==> src/rtl/serial_pkg.sv <==
// Shared definitions for the serial frame transmitter: FSM state encoding and line levels.
package serial_pkg;

    typedef enum logic [2:0] {
        IDLE,
        START,
        DATA,
        PARITY,
        STOP
    } state_t;

    localparam logic LINE_IDLE = 1'b1;

endpackage

==> src/rtl/bit_timer.sv <==
// Bit-period timer: bit_tick marks the last cycle of each CLKS_PER_BIT-cycle bit,
// near_tick marks the cycle just before it (never asserted when CLKS_PER_BIT = 1).
module bit_timer #(
    parameter int CLKS_PER_BIT = 4
) (
    input  logic clk,
    input  logic rst,
    input  logic restart,
    output logic bit_tick,
    output logic near_tick
);

    localparam int TW = (CLKS_PER_BIT > 1) ? $clog2(CLKS_PER_BIT) : 1;
    localparam logic [TW-1:0] LAST = TW'(CLKS_PER_BIT - 1);

    logic [TW-1:0] cnt;

    always_ff @(posedge clk) begin
        if (rst || restart)
            cnt <= '0;
        else if (cnt == LAST)
            cnt <= '0;
        else
            cnt <= cnt + TW'(1);
    end

    assign bit_tick = (cnt == LAST);

    generate
        if (CLKS_PER_BIT > 1) begin : g_near
            assign near_tick = (cnt == TW'(CLKS_PER_BIT - 2));
        end else begin : g_no_near
            assign near_tick = 1'b0;
        end
    endgenerate

endmodule

==> src/rtl/serial_frame_tx.sv <==
// Serial frame transmitter: start bit, MSB-first payload, optional even parity, stop bit.
// All outputs are registered; the bit timer is held cleared while idle.
module serial_frame_tx
    import serial_pkg::*;
#(
    parameter int DATA_W       = 8,
    parameter int CLKS_PER_BIT = 4
) (
    input  logic              clk,
    input  logic              rst,
    input  logic [DATA_W-1:0] data,
    input  logic              valid,
    input  logic              parity_en,
    output logic              ready,
    output logic              serial_out,
    output logic              busy,
    output logic              done
);

    localparam int IW = (DATA_W > 1) ? $clog2(DATA_W) : 1;
    localparam logic [IW-1:0] LAST_BIT = IW'(DATA_W - 1);

    state_t            state;
    logic [DATA_W-1:0] shreg;
    logic              parity_q;
    logic              parity_en_q;
    logic [IW-1:0]     bit_idx;
    logic              bit_tick;
    logic              near_tick;

    bit_timer #(
        .CLKS_PER_BIT(CLKS_PER_BIT)
    ) u_bit_timer (
        .clk      (clk),
        .rst      (rst),
        .restart  (ready),
        .bit_tick (bit_tick),
        .near_tick(near_tick)
    );

    always_ff @(posedge clk) begin
        if (rst) begin
            state       <= IDLE;
            serial_out  <= LINE_IDLE;
            ready       <= 1'b1;
            busy        <= 1'b0;
            done        <= 1'b0;
            shreg       <= '0;
            parity_q    <= 1'b0;
            parity_en_q <= 1'b0;
            bit_idx     <= '0;
        end else begin
            done <= 1'b0;
            case (state)
                IDLE: begin
                    if (valid) begin
                        shreg       <= data;
                        parity_q    <= ^data;
                        parity_en_q <= parity_en;
                        state       <= START;
                        serial_out  <= 1'b0;
                        ready       <= 1'b0;
                        busy        <= 1'b1;
                    end
                end
                START: begin
                    if (bit_tick) begin
                        state      <= DATA;
                        serial_out <= shreg[DATA_W-1];
                        shreg      <= shreg << 1;
                        bit_idx    <= '0;
                    end
                end
                DATA: begin
                    if (bit_tick) begin
                        if (bit_idx == LAST_BIT) begin
                            bit_idx <= '0;
                            if (parity_en_q) begin
                                state      <= PARITY;
                                serial_out <= parity_q;
                            end else begin
                                state      <= STOP;
                                serial_out <= LINE_IDLE;
                                done       <= (CLKS_PER_BIT == 1);
                            end
                        end else begin
                            bit_idx    <= bit_idx + IW'(1);
                            serial_out <= shreg[DATA_W-1];
                            shreg      <= shreg << 1;
                        end
                    end
                end
                PARITY: begin
                    if (bit_tick) begin
                        state      <= STOP;
                        serial_out <= LINE_IDLE;
                        done       <= (CLKS_PER_BIT == 1);
                    end
                end
                STOP: begin
                    // done is registered, so it is raised one cycle ahead of the final stop cycle
                    if (bit_tick) begin
                        state <= IDLE;
                        ready <= 1'b1;
                        busy  <= 1'b0;
                    end else begin
                        done <= near_tick;
                    end
                end
                default: begin
                    state      <= IDLE;
                    serial_out <= LINE_IDLE;
                    ready      <= 1'b1;
                    busy       <= 1'b0;
                end
            endcase
        end
    end

endmodule

==> config.mk <==
export PLATFORM = ihp-sg13g2
export DESIGN_NAME = serial_frame_tx
export DESIGN_NICKNAME = d
export VERILOG_FILES = /design/src/rtl/serial_pkg.sv /design/src/rtl/bit_timer.sv /design/src/rtl/serial_frame_tx.sv
export SDC_FILE = /design/constraint.sdc
export NUM_CORES = 1
export LEC_CHECK = 0
export ABC_AREA = 1
export BUFFER_PORTS_ARGS = -buffer_cell sg13g2_buf_1
export CORE_MARGIN = 24
export CORE_UTILIZATION = 48
export DETAILED_ROUTE_END_ITERATION = 7
export PLACE_DENSITY = 0.71
export SLEW_MARGIN = 20
export SYNTH_ARGS = -nofsm -noshare
export SYNTH_HDL_FRONTEND = slang
export SYNTH_SLANG_ARGS = --single-unit
==> constraint.sdc <==
create_clock -name clk -period 2.6 [get_ports clk]
set_input_delay 0.13 -clock clk [delete_from_list [all_inputs] [get_ports clk]]
set_output_delay 0.13 -clock clk [all_outputs]
set_load 0.1 [all_outputs]
Word-level counts from Yosys, hierarchy flattened --
Index checks and enable logic that the tools add are counted.
Operators by class: add/subtract/negate cells 2, $mul 0, divide/modulo/power cells 0, magnitude comparators 0, equality and inequality tests 14, shifts and indexed selects 0, mux-type cells 27, bitwise gates (word level) 2, reduce and logical (&&, ||, !) cells 14
Operator list (count):
- $mux W8 | 4
- $mux W3 | 9
- $pmux W8 S3 | 1
- $pmux W3 S5 | 1
- $ne A2 B2 Y1 const B | 7
- $reduce_and A5 Y1 | 2
- $mux W1 | 8
- $reduce_xor A8 Y1 | 1
- $eq A3 B2 Y1 const B | 2
- $eq A3 B3 Y1 const B | 2
- $pmux W1 S3 | 2
- $pmux W3 S2 | 1
- $reduce_and A3 Y1 | 2
- $reduce_and A6 Y1 | 1
- $reduce_or A3 Y1 | 2
- $pmux W1 S5 | 1
- $eq A2 B2 Y1 const B | 2
- $add A3 B1 Y3 const B | 1
- $eq A3 B1 Y1 const B | 1
- $logic_not A3 Y1 | 1
- $reduce_bool A3 Y1 | 1
- $add A2 B1 Y2 const B | 1
- $not A1 Y1 | 2
- $reduce_and A2 Y1 | 1
- 3 further kinds | 3
Word-level totals: flip-flop bits (word level) 22, latch bits 0, bits in writable memories 0, bits in read-only memories 0, input port bits 12, output and inout port bits 4, word-level logic and storage cells 69, memories kept 0

Depth between registers and ports, before layout --
Gate-level depths: netlist of the first run.
word-level depth 4, gate-level depth with buffers 8, depth with buffers taken out 8

By module --
From an unflattened synthesis of the first run, not the netlist that was laid out.
Second synthesis, totals: cells, all modules 180, area total of the unflattened synthesis 2469.4 um^2
Modules (own cells, without submodules):
- serial_frame_tx | times used 1, cells each 167, area an instance 2264.4 um^2, seq. area each 979.8 um^2
- bit_timer | times used 1, cells each 13, area an instance 205.0 um^2, seq. area each 98.0 um^2

Worst setup path after synthesis of the first run --
OpenSTA, ideal clock, no wires.
kind register -> register, from register state[1], to register shreg[1], library setup time 0.118 ns, data arrival time 0.866 ns, required time 2.482 ns, slack 1.617 ns, stages on the path, launching flop included 8, buffers on the path 0, clock period less this slack 0.983 ns, path through dfrbpq_1 -> inv_8 -> nand3_1 -> nand2_2 -> nand2_2 -> nor2b_2 -> nand2_1 -> nor2b_1
Between the ends: longest elaborated chain between the ends 3, elaborated cells on any way between the ends 10, those cells by class eq/ne: 6; mux: 1; reduce/logical: 3
Ends and longest elaborated chain:
- start: declaration | line serial_frame_tx.sv:23 | state_t state;
- start signal: assignment | line serial_frame_tx.sv:43 | state <= IDLE;
- start signal: assignment | line serial_frame_tx.sv:60 | state <= START;
- start signal: assignment | line serial_frame_tx.sv:68 | state <= DATA;
- $eq A3 B2 Y1, or another cell as far along | line serial_frame_tx.sv:54 | case (state)
- $ne A2 B2 Y1 (no line) or $reduce_bool A3 Y1 (tied branches)
- $reduce_and A5 Y1 (no line)
- end signal: assignment | line serial_frame_tx.sv:57 | shreg <= data;
- end signal: assignment | line serial_frame_tx.sv:70 | shreg <= shreg << 1;
- end signal: assignment | line serial_frame_tx.sv:89 | shreg <= shreg << 1;
- end: declaration | line serial_frame_tx.sv:24 | logic [DATA_W-1:0] shreg;
Several ways; a longest one is shown, not always the timed one. A chain may end at the register's enable or synchronous reset.

Final worst setup path of the first run --
from register state[0], to register shreg[4]
Same word-level chain as after synthesis.

==> metrics.cfg, run 1 <==
[run_status]
outcome = finished clean

[floorplanning]
die_h_um = 118.3
io_pins = 16
rows = 17
die_area_um2 = 13990
n_tap_cell = 0
core_area_um2 = 4503
initial_core_util = 0.5262
die_w_um = 118.3

[worst_hold_path]
min_path_type = input pin to flop
hold_depth = 3
hp-start = parity_en
hold_end = parity_en_q

[setup_path]
arrival_ns = 1.41
critPathRequiredTime_ns = 2.69
start_kind = flop
r2r_cells = 8
r2r_end = shreg[4]
crit_type = flop to flop
reg2reg_slack_ns = 1.28
reg2reg_from = state[0]
worstPathMaxFanout = 8
end_kind = flop

[sta]
post-route-period-util = 0.5081
setup_violations = 0
clock_skew_ns = 0.007477
slew_headroom = 0.8301
tightest_slew_ns = 0.4261
finalHoldViolCount = 0
layout_setup_ws_ns = 1.279
layout_min_cycle_time_ns = 1.321
report.final.slew_viol_count = 0
drv_fanout = 0
fmax_mhz = 756.9
final.setup.tns_ns = 0
rsz0062_at_grt = no

[clock_tree]
cts_tree = done
clk_pin_slew_worst_paths_ns = 0.05
clk_latency_ns = 0.19
hold_buffers = 0
cts_htree_levels = 2
cts.sinks = 22
cts_buffer_depth = 2
cts_resized = 0
cts_inserted_buffers = 5
cts_setup_buffers = 0
clockRootBuffer = buf_4

[power_and_ir_drop]
power_density_nw_per_um2 = 455.0
vdd_drop_max_v = 0.002456
power.switching_uw = 412.6
p_leak_nw = 120.2
p_comb_frac = 0.375
p_clk_frac = 0.121
power_frac_seq = 0.505
p_int_uw = 818.3
switching_share = 0.3352

[cells_and_area]
drive_gt1_frac = 0.06912
syn_to_final_growth_pct = 14.17
nets = 229
diodes = 0
stdcell_count = 217

[logic_synthesis]
yosys-top-cells-area = dfrbpq_1, nand2_1, nor2b_1
synth.cell_area_um2 = 2370
synth-seq-cells = 22
yosysUniqueCellTypes = 23
synth_area_per_cell_um2 = 13.70
synth_top_cell_by_area = dfrbpq_1
ys_seq_area_frac = 0.4548
yosys.area.top_type_share = 0.4548
synth_warnings = 1
synthCells = 173

[detailed_routing]
wire_per_inst_um = 17.43
ant_nets = 0
vias = 1103
vias_per_cell = 5.083
drtPass1Iterations = 4
drt-total-wl_mm = 3.783
drc = 0
drt_first_iter_violations = 74

[placed_design]
place_hpwl_mm = 3.049
dp.cells = 210
io_buffers = 15
gp_congestion = 0.4697
dpl_worst_slack_ns = 1.291

[global_routing]
grt_pass1_wl_mm = 6.552
antenna_found_initial = 0
overflow = 0
grt_max_degree = 9
first_global_vias = 1157
grtUsageTotal = 0.04169

[run]
drv_cap = 0

cells in the final DEF, fill, tap and decap left out, types with 2 or more instances in the layout:
master / Yosys / final
xnor2_1: 5 / 5
nor2_2: 2 / 2
nand3_1: 8 / 8
buf_1: 2 / 19
nor2_1: 16 / 16
nand2_1: 41 / 41
o21ai_1: 7 / 7
nor3_1: 7 / 7
nor2b_1: 18 / 18
a21oi_1: 16 / 16
nand2_2: 4 / 4
buf_4: 0 / 5
inv_1: 15 / 17
dfrbpq_1: 22 / 22
tiehi: 1 / 22
layout make-up:
| type | instances | area [um2] |
|---|---|---|
| Timing Repair Buffer | 19 | 137.9 |
| Multi-Input combinational cell | 130 | 1136 |
| Inverter | 17 | 110.7 |
| Clock buffer | 5 | 72.58 |
| Fill cell | 260 | 1798 |
| Tie cell | 22 | 159.7 |
| Clock inverter | 2 | 10.89 |
| Sequential cell | 22 | 1078 |
per-stage QoR:
| step | area [um2] | utilization | hold slack (ns) | power [mW] |
|---|---|---|---|---|
| 2_1_floorplan | 2522 | - | 0.2570 | 1.011 |
| 3_3_place_gp | 2622 | 0.5822 | 0.2703 | 1.077 |
| 3_5_place_dp | 2622 | 0.5822 | 0.2716 | 1.089 |
| 4_1_cts | 2705 | 0.6007 | 0.1394 | 1.239 |
| 5_1_grt | 2705 | 0.6007 | 0.1457 | 1.318 |
| 6_report | 2705 | 0.6007 | 0.1515 | 1.231 |
power groups by stage:
stage               Sequential, mW  Combinational [mW]  Clock (mW)
finish                       0.621               0.461       0.149
global route                 0.629               0.520       0.169
CTS                          0.622               0.464       0.154
detailed placement           0.628               0.461           0
global placement             0.625               0.452           0
floorplan                    0.678               0.333           0
state kept, by name, summed over array words and instances (netlist names):
signal	count
ready	1
parity_en_q	1
shreg	8
state	3
busy	1
serial_out	1
bit_idx	3
u_bit_timer.cnt	2
parity_q	1
done	1
kinds of logic after synthesis:
| family | share of synthesized area |
|---|---|
| simple gates | 0.3499 |
| compound gates | 0.09263 |
| other cells | 0.003063 |
| xor+xnor | 0.03675 |
| buf+inv | 0.06279 |
| flops | 0.4548 |
Yosys cell counts (all sizes together):
| cell type | number |
|---|---|
| nor2 | 18 |
| nand3b | 1 |
| buf | 3 |
| a21oi | 16 |
| nor2b | 19 |
| dfrbpq | 22 |
| o21ai | 7 |
| tiehi | 1 |
| nand2b | 1 |
| nor3 | 7 |
| xnor2 | 5 |
| nand3 | 8 |
| xor2 | 1 |
| nand2 | 45 |
| nor4 | 1 |
| inv | 17 |
| a22oi | 1 |
per-layer routing:
layer	wire [um]	share of wire	track usage	up-vias
Metal1	-	-	-	635
Metal3	1633	0.43	0.06554	18
Metal5	0	0	0	-
Metal2	2042	0.54	0.1059	450
Metal4	107	0.028	0	0
critical path, stage by stage (launching register included):
cell	delay [ns]
dfrbpq_1	0.27
nand3_1	0.21
nand2_2	0.08
buf_1	0.17
buf_1	0.19
nor2b_1	0.07
a21oi_1	0.08
nand2_1	0.06
nor2b_1	0.08
worst max-delay path by stage:
| stage | start | to | cells past startpoint |
|---|---|---|---|
| 2_1_floorplan | state[1] | shreg[1] | 7 |
| 3_3_place_gp | state[1] | shreg[7] | 9 |
| 3_5_place_dp | state[1] | shreg[4] | 9 |
| 4_1_cts | state[1] | shreg[4] | 9 |
| 5_1_grt | state[0] | shreg[4] | 8 |
| 6_report | state[0] | shreg[4] | 8 |
(Power assumes the default switching activity.)
==> inputs of run 2 (changes only) <==
--- a/config.mk
+++ b/config.mk
@@ -10,7 +10,7 @@
 export CORE_MARGIN = 24
 export CORE_UTILIZATION = 48
 export DETAILED_ROUTE_END_ITERATION = 7
-export PLACE_DENSITY = 0.71
+export PLACE_DENSITY = 0.73
 export SLEW_MARGIN = 20
 export SYNTH_ARGS = -nofsm -noshare
 export SYNTH_HDL_FRONTEND = slang
==> constraint.sdc (replaced) <==
create_clock -name clk -period 1.2 [get_ports clk]
set_input_delay 0.06 -clock clk [delete_from_list [all_inputs] [get_ports clk]]
set_output_delay 0.06 -clock clk [all_outputs]
set_load 0.1 [all_outputs]
==> run 2 against run 1 <==
Against the previous run:
- global-route usage rose by 0.26 points
- hold slack got worse by 0.081 ns
- clock power up 120%
- critical path depth unchanged
- critical path type unchanged
- largest cell class unchanged
==> metrics.cfg, run 2 (synthesis results as in run 1) <==
[detailed_routing]
metal4_length_um = 153  ; +43%
drc = 0  ; unchanged
metal3_length_mm = 1.701  ; +4.2%
drtPass1Iterations = 4  ; unchanged
routed.top_layer = Metal4
wl_metal2_mm = 2.124  ; +4.0%
vias = 1148  ; +4.1%
wire_per_inst_um = 18.26  ; +4.7%
vias_per_cell = 5.266  ; +3.6%
drt-total-wl_mm = 3.980  ; +5.2%
drt_first_iter_violations = 112  ; +51%
ant_nets = 0  ; unchanged

[placed_design]
gp_congestion = 0.4875  ; +3.8%
dpl-instance-area_um2 = 2629  ; +0.28%
place_hpwl_mm = 3.216  ; +5.5%
io_buffers = 15  ; unchanged

[cells_and_area]
reg_top3 = shreg (8), bit_idx (3), state (3)
nets = 230  ; +0.44%
diodes = 0  ; unchanged
final_common_cell = nand2_1
n_fill_cell = 264  ; +1.5%
largest_reg_flops = 8  ; unchanged
largest-register = shreg
design_area_um2 = 2716  ; +0.40%
syn_to_final_growth_pct = 14.62
drive_gt1_frac = 0.07798  ; +0.008857
utilization = 0.6031  ; +0.002418
layout_common_cells = nand2_1, tiehi, dfrbpq_1, buf_1, nor2b_1

[sta]
layout_min_cycle_time_ns = 1.108  ; -0.2130 ns
finalHoldViolCount = 0  ; unchanged
rsz0062_at_grt = no
clock_skew_ns = 0.004975  ; -0.002503 ns
drv_fanout = 0  ; unchanged
final.setup.tns_ns = 0  ; unchanged
report.final.slew_viol_count = 0  ; unchanged
setup_violations = 0  ; unchanged
fmax_mhz = 902.4  ; +19%
slew_headroom = 0.8299  ; about the same
tightest_slew_ns = 0.4266  ; +0.0004807 ns
post-route-period-util = 0.9235  ; +0.4154

[power_and_ir_drop]
p_leak_nw = 118.9  ; -1.1%
power_density_nw_per_um2 = 989.2  ; +120%
vdd_drop_max_v = 0.009618  ; +290%

[clock_tree]
hold_buffers = 0  ; unchanged
cts_tree = done
clk_latency_ns = 0.19  ; about the same
cts_inserted_buffers = 5  ; unchanged
cts.sinks = 22  ; unchanged
clockRootBuffer = buf_4
clk_pin_slew_worst_paths_ns = 0.05  ; about the same
cts_buffer_depth = 2  ; unchanged
cts_htree_levels = 2  ; unchanged

[worst_hold_path]
min_path_type = input pin to flop
hp-start = parity_en
hold_depth = 3  ; unchanged

[setup_path]
end_kind = flop
start_kind = flop
critPathRequiredTime_ns = 1.28  ; -1.41 ns
worstPathMaxFanout = 8  ; unchanged
slowest_stage = dfrbpq_1
arrival_ns = 1.19  ; -0.22 ns
cp-startpoint = state[2]
reg2reg_from = state[2]
r2r_cells = 8  ; unchanged
path_cells = nor2_2, nand2_2, nand2_2, buf_1, nor2b_1, a21oi_1, nand2_1, nor2b_1
crit_type = flop to flop
max_stage_delay_ns = 0.25  ; -0.02 ns

[floorplanning]
io_pins = 16  ; unchanged
initial_core_util = 0.5262  ; unchanged
n_tap_cell = 0  ; unchanged
core_area_um2 = 4503  ; unchanged
die_w_um = 118.3  ; unchanged
die_area_um2 = 13990  ; unchanged
die_h_um = 118.3  ; unchanged
rows = 17  ; unchanged

[run]
drv_cap = 0  ; unchanged

[run_status]
outcome = finished clean

[global_routing]
grtUsageTotal = 0.04431  ; +0.002620
overflow = 0  ; unchanged
first_global_vias = 1155  ; -0.17%
grt_pass1_wl_mm = 6.948  ; +6.0%
grt_max_degree = 9  ; unchanged
antenna_found_initial = 0  ; unchanged

-- run 2: area by class of cell --
cell class                 count  area (um2)  area share
inverter                      17       110.7     0.04075
multi-input combinational    130        1136      0.4182
timing repair buffer          20       145.2     0.05344
tie                           22       159.7     0.05878
clock buffer                   5       72.58     0.02672
clock inverter                 2       10.89    0.004008
sequential                    22        1081      0.3981
-- run 2: metal layers --
layer,vias to the layer above,global-route usage
Metal1,635,-
Metal2,481,0.1176
Metal3,32,0.06503
Metal5,-,0
Metal4,0,0.001002
-- run 2: worst paths after layout --
kind,slack (ns),end
min reg2reg,0.29,u_bit_timer.cnt[0]
max reg2reg,0.09,shreg[2]
max,0.09,shreg[2]
min,0.07,parity_en_q
-- run 2: worst max-delay path: cells and delay by family, from the launching register on --
| kind | cells | cell delay [ns] |
|---|---|---|
| and+or+nand+nor | 6 | 0.51 |
| DFF | 1 | 0.25 |
| AOI/OAI and AO/OA | 1 | 0.07 |
| buffers and inverters | 1 | 0.17 |
-- run 2: power by group --
group          switching, mW  internal (mW)  total (mW)
clock network          0.164          0.159       0.323
registers             0.0922           1.26        1.35
logic                  0.650          0.364        1.01
-- run 2: stage by stage --
stage | std cells | setup slack, ns | hold WS (ns) | total power, mW
floorplan | 194 | 0.2166 | 0.1980 | 2.190
global placement | 211 | 0.1601 | 0.2670 | 2.334
detailed placement | 211 | 0.1165 | 0.2709 | 2.369
CTS | 218 | 0.09657 | 0.06402 | 2.697
global route | 218 | 0.005295 | 0.09222 | 2.888
finish | 218 | 0.09179 | 0.07092 | 2.687
-- run 2: repair_timing --
item,4_1_cts,5_1_grt
endpoints found under the setup margin,0,8
setup buffers,0,0
gates resized for setup,0,2
==> inputs of run 3 (changes only) <==
--- a/config.mk
+++ b/config.mk
@@ -10,8 +10,10 @@
 export CORE_MARGIN = 24
 export CORE_UTILIZATION = 48
 export DETAILED_ROUTE_END_ITERATION = 7
+export MAX_ROUTING_LAYER = Metal4
 export PLACE_DENSITY = 0.73
 export SLEW_MARGIN = 20
 export SYNTH_ARGS = -nofsm -noshare
 export SYNTH_HDL_FRONTEND = slang
+export SYNTH_HIERARCHICAL = 1
 export SYNTH_SLANG_ARGS = --single-unit
==> run 3 against run 2 <==
Against the previous run:
- sequential power rose by 4%
- core utilization fell by 2.1 points
- combinational power rose by 28%
- setup slack improved by 0.00061 ns
- critical path type unchanged
- critical endpoint is now shreg[6]
- largest cell class unchanged
- largest power group unchanged
==> metrics.cfg, run 3 <==
[run_status]
outcome = finished clean

[setup_path]
r2r_cells = 9  ; +1
start_kind = flop
worstPathMaxFanout = 5  ; -3
crit_type = flop to flop
arrival_ns = 1.19  ; about the same
critPathRequiredTime_ns = 1.29  ; about the same
end_kind = flop

[cells_and_area]
syn_to_final_growth_pct = 14.77
final_common_cell = nand2_1
design_area_um2 = 2834  ; +4.3%
n_fill_cell = 281  ; +6.4%
nets = 242  ; +5.2%
diodes = 0  ; unchanged
multi_input_area_um2 = 1185  ; +4.3%
utilization = 0.5824  ; -0.02074
layout_common_cells = nand2_1, tiehi, buf_1
reg_top3 = shreg (8), bit_idx (3), state (3)
largest_reg_flops = 8  ; unchanged
largest-register = shreg
drive_gt1_frac = 0.1783  ; +0.1003
regArea_um2 = 1080  ; -0.17%

[global_routing]
grtUsageTotal = 0.06355  ; +0.01924
antenna_found_initial = 0  ; unchanged
first_global_vias = 1216  ; +5.3%
overflow = 0  ; unchanged
grt_max_degree = 9  ; unchanged
grt_pass1_wl_mm = 7.156  ; +3.0%

[worst_hold_path]
hold_depth = 3  ; unchanged
min_path_type = input pin to flop

[floorplanning]
die_h_um = 119.7  ; +1.2%
die_w_um = 119.7  ; +1.2%
io_pins = 16  ; unchanged
core_area_um2 = 4866  ; +8.1%
die_area_um2 = 14330  ; +2.5%
n_tap_cell = 0  ; unchanged
rows = 18  ; +1
initial_core_util = 0.5075  ; -0.01873

[logic_synthesis]
synth-seq-cells = 22  ; unchanged
synth.most_common_cell = nand2_1
yosysUniqueCellTypes = 24  ; +4.3%
synthCells = 180  ; +4.0%
synthFlopType = dfrbpq_1
netlist_top_cells_count = nand2_1, dfrbpq_1, inv_1
synth_top_cell_by_area = dfrbpq_1
yosys.area.top_type_share = 0.4364  ; -0.01839
synth_warnings = 4  ; +3
synth_area_per_cell_um2 = 13.72  ; +0.16%
ys_seq_area_frac = 0.4364  ; -0.01839
yosys-top-cells-area = dfrbpq_1, nand2_1, nor2_2
synth.cell_area_um2 = 2469  ; +4.2%

[clock_tree]
cts_htree_levels = 2  ; unchanged
cts_tree = done
clk_pin_slew_worst_paths_ns = 0.04  ; about the same
clockRootBuffer = buf_4
cts_inserted_buffers = 5  ; unchanged
clk_latency_ns = 0.19  ; about the same
cts_buffer_depth = 2  ; unchanged
cts.sinks = 22  ; unchanged

[detailed_routing]
wl_metal2_mm = 2.248  ; +5.8%
ant_nets = 0  ; unchanged
vias = 1221  ; +6.4%
wire_per_inst_um = 18.55  ; +1.6%
metal3_length_mm = 1.671  ; -1.8%
vias_per_cell = 5.309  ; +0.81%
metal4_length_um = 346  ; +130%
drt_first_iter_violations = 95  ; -15%
drc = 0  ; unchanged
drtPass1Iterations = 4  ; unchanged
drt-total-wl_mm = 4.266  ; +7.2%

[sta]
fin_hold_ws_ns = 0.07306  ; +0.002134 ns
layout_setup_ws_ns = 0.09240  ; +0.0006117 ns
final.setup.tns_ns = 0  ; unchanged
post-route-period-util = 0.9230  ; about the same
setup_violations = 0  ; unchanged
layout_min_cycle_time_ns = 1.108  ; -0.0006117 ns
fmax_mhz = 902.9  ; about the same
clock_skew_ns = 0.002948  ; -0.002027 ns
drv_fanout = 0  ; unchanged
report.final.slew_viol_count = 0  ; unchanged
tightest_slew_ns = 0.4233  ; -0.003295 ns
finalHoldViolCount = 0  ; unchanged
slew_headroom = 0.8312  ; +0.001314

[placed_design]
dpl_worst_slack_ns = 0.06477  ; -0.05172 ns
dpl-instance-area_um2 = 2722  ; +3.5%
io_buffers = 15  ; unchanged
place_hpwl_mm = 3.502  ; +8.9%
gp_congestion = 0.6309  ; +29%

[run]
drv_cap = 0  ; unchanged

[power_and_ir_drop]
vdd_drop_max_v = 0.01182  ; +23%
power_density_nw_per_um2 = 1063  ; +7.5%
p_leak_nw = 136.4  ; +15%

-- run 3: changes by cell type in the layout (fill, tap and decap cells not counted), moves of 2 or more --
cell,change
nor3_2,+2
nor2b_1,-17
inv_1,+3
a21oi_1,-3
buf_1,+2
nor3_1,-5
inv_2,+3
nand2_2,+5
o21ai_1,+6
buf_2,+4
nor2_2,+12
-- run 3: kinds of logic after synthesis --
group / count (synthesis) / share of synthesized area
and+or+nand+nor: 98 / 0.3431
other: 2 / 0.005878
DFF: 22 / 0.4364
AOI/OAI and AO/OA: 27 / 0.1014
buffers and inverters: 25 / 0.07788
xor gates and xnor gates: 6 / 0.03527
-- run 3: layer usage --
| layer | part of all wire | GRT usage |
|---|---|---|
| Metal5 | 0 | - |
| Metal4 | 0.081 | 0 |
| Metal3 | 0.39 | 0.06662 |
| Metal2 | 0.53 | 0.1231 |
-- run 3: through the flow --
stage               power (mW)  cells
CTS                      2.996    227
floorplan                2.448    200
detailed placement       2.665    220
finish                   3.014    230
global placement         2.617    220
global route             3.243    230
-- run 3: report_power, final --
part | switching [mW] | total [mW] | internal, mW
Combinational | 0.861 | 1.29 | 0.431
Clock | 0.164 | 0.323 | 0.159
Sequential | 0.0991 | 1.40 | 1.30
-- run 3: final timing paths --
path / startpoint / end / slack (ns)
setup / recovery: state[1] / shreg[6] / 0.09
hold / removal: data[0] / shreg[0] / 0.07
setup reg to reg: state[1] / shreg[6] / 0.09
hold reg to reg: ready / u_bit_timer/cnt[0] / 0.31
-- run 3: what timing repair did --
action / 4_1_cts / 5_1_grt
endpoints found under the setup margin: 0 / 9
gates resized for setup: 0 / 4
setup buffers: 0 / 3
hold buffers: 0 / 0
-- run 3: area by class of cell --
type / count / share of cell area
inverters: 22 / 0.04609
tie cells: 22 / 0.05634
flip-flops and latches: 22 / 0.3809
clock buffers: 5 / 0.02561
clock inverters: 2 / 0.003841
multi-input cells: 131 / 0.4181
repair buffers: 26 / 0.06914
-- run 3: worst max-delay path, stage by stage (launching register included) --
cell      delay [ns]
dfrbpq_1        0.25
nor2_2          0.14
nand2_2         0.10
nor2_1          0.11
nor2_1          0.07
nand2_2         0.05
buf_1           0.14
nand2_1         0.08
nand2_1         0.04
nor2_1          0.03
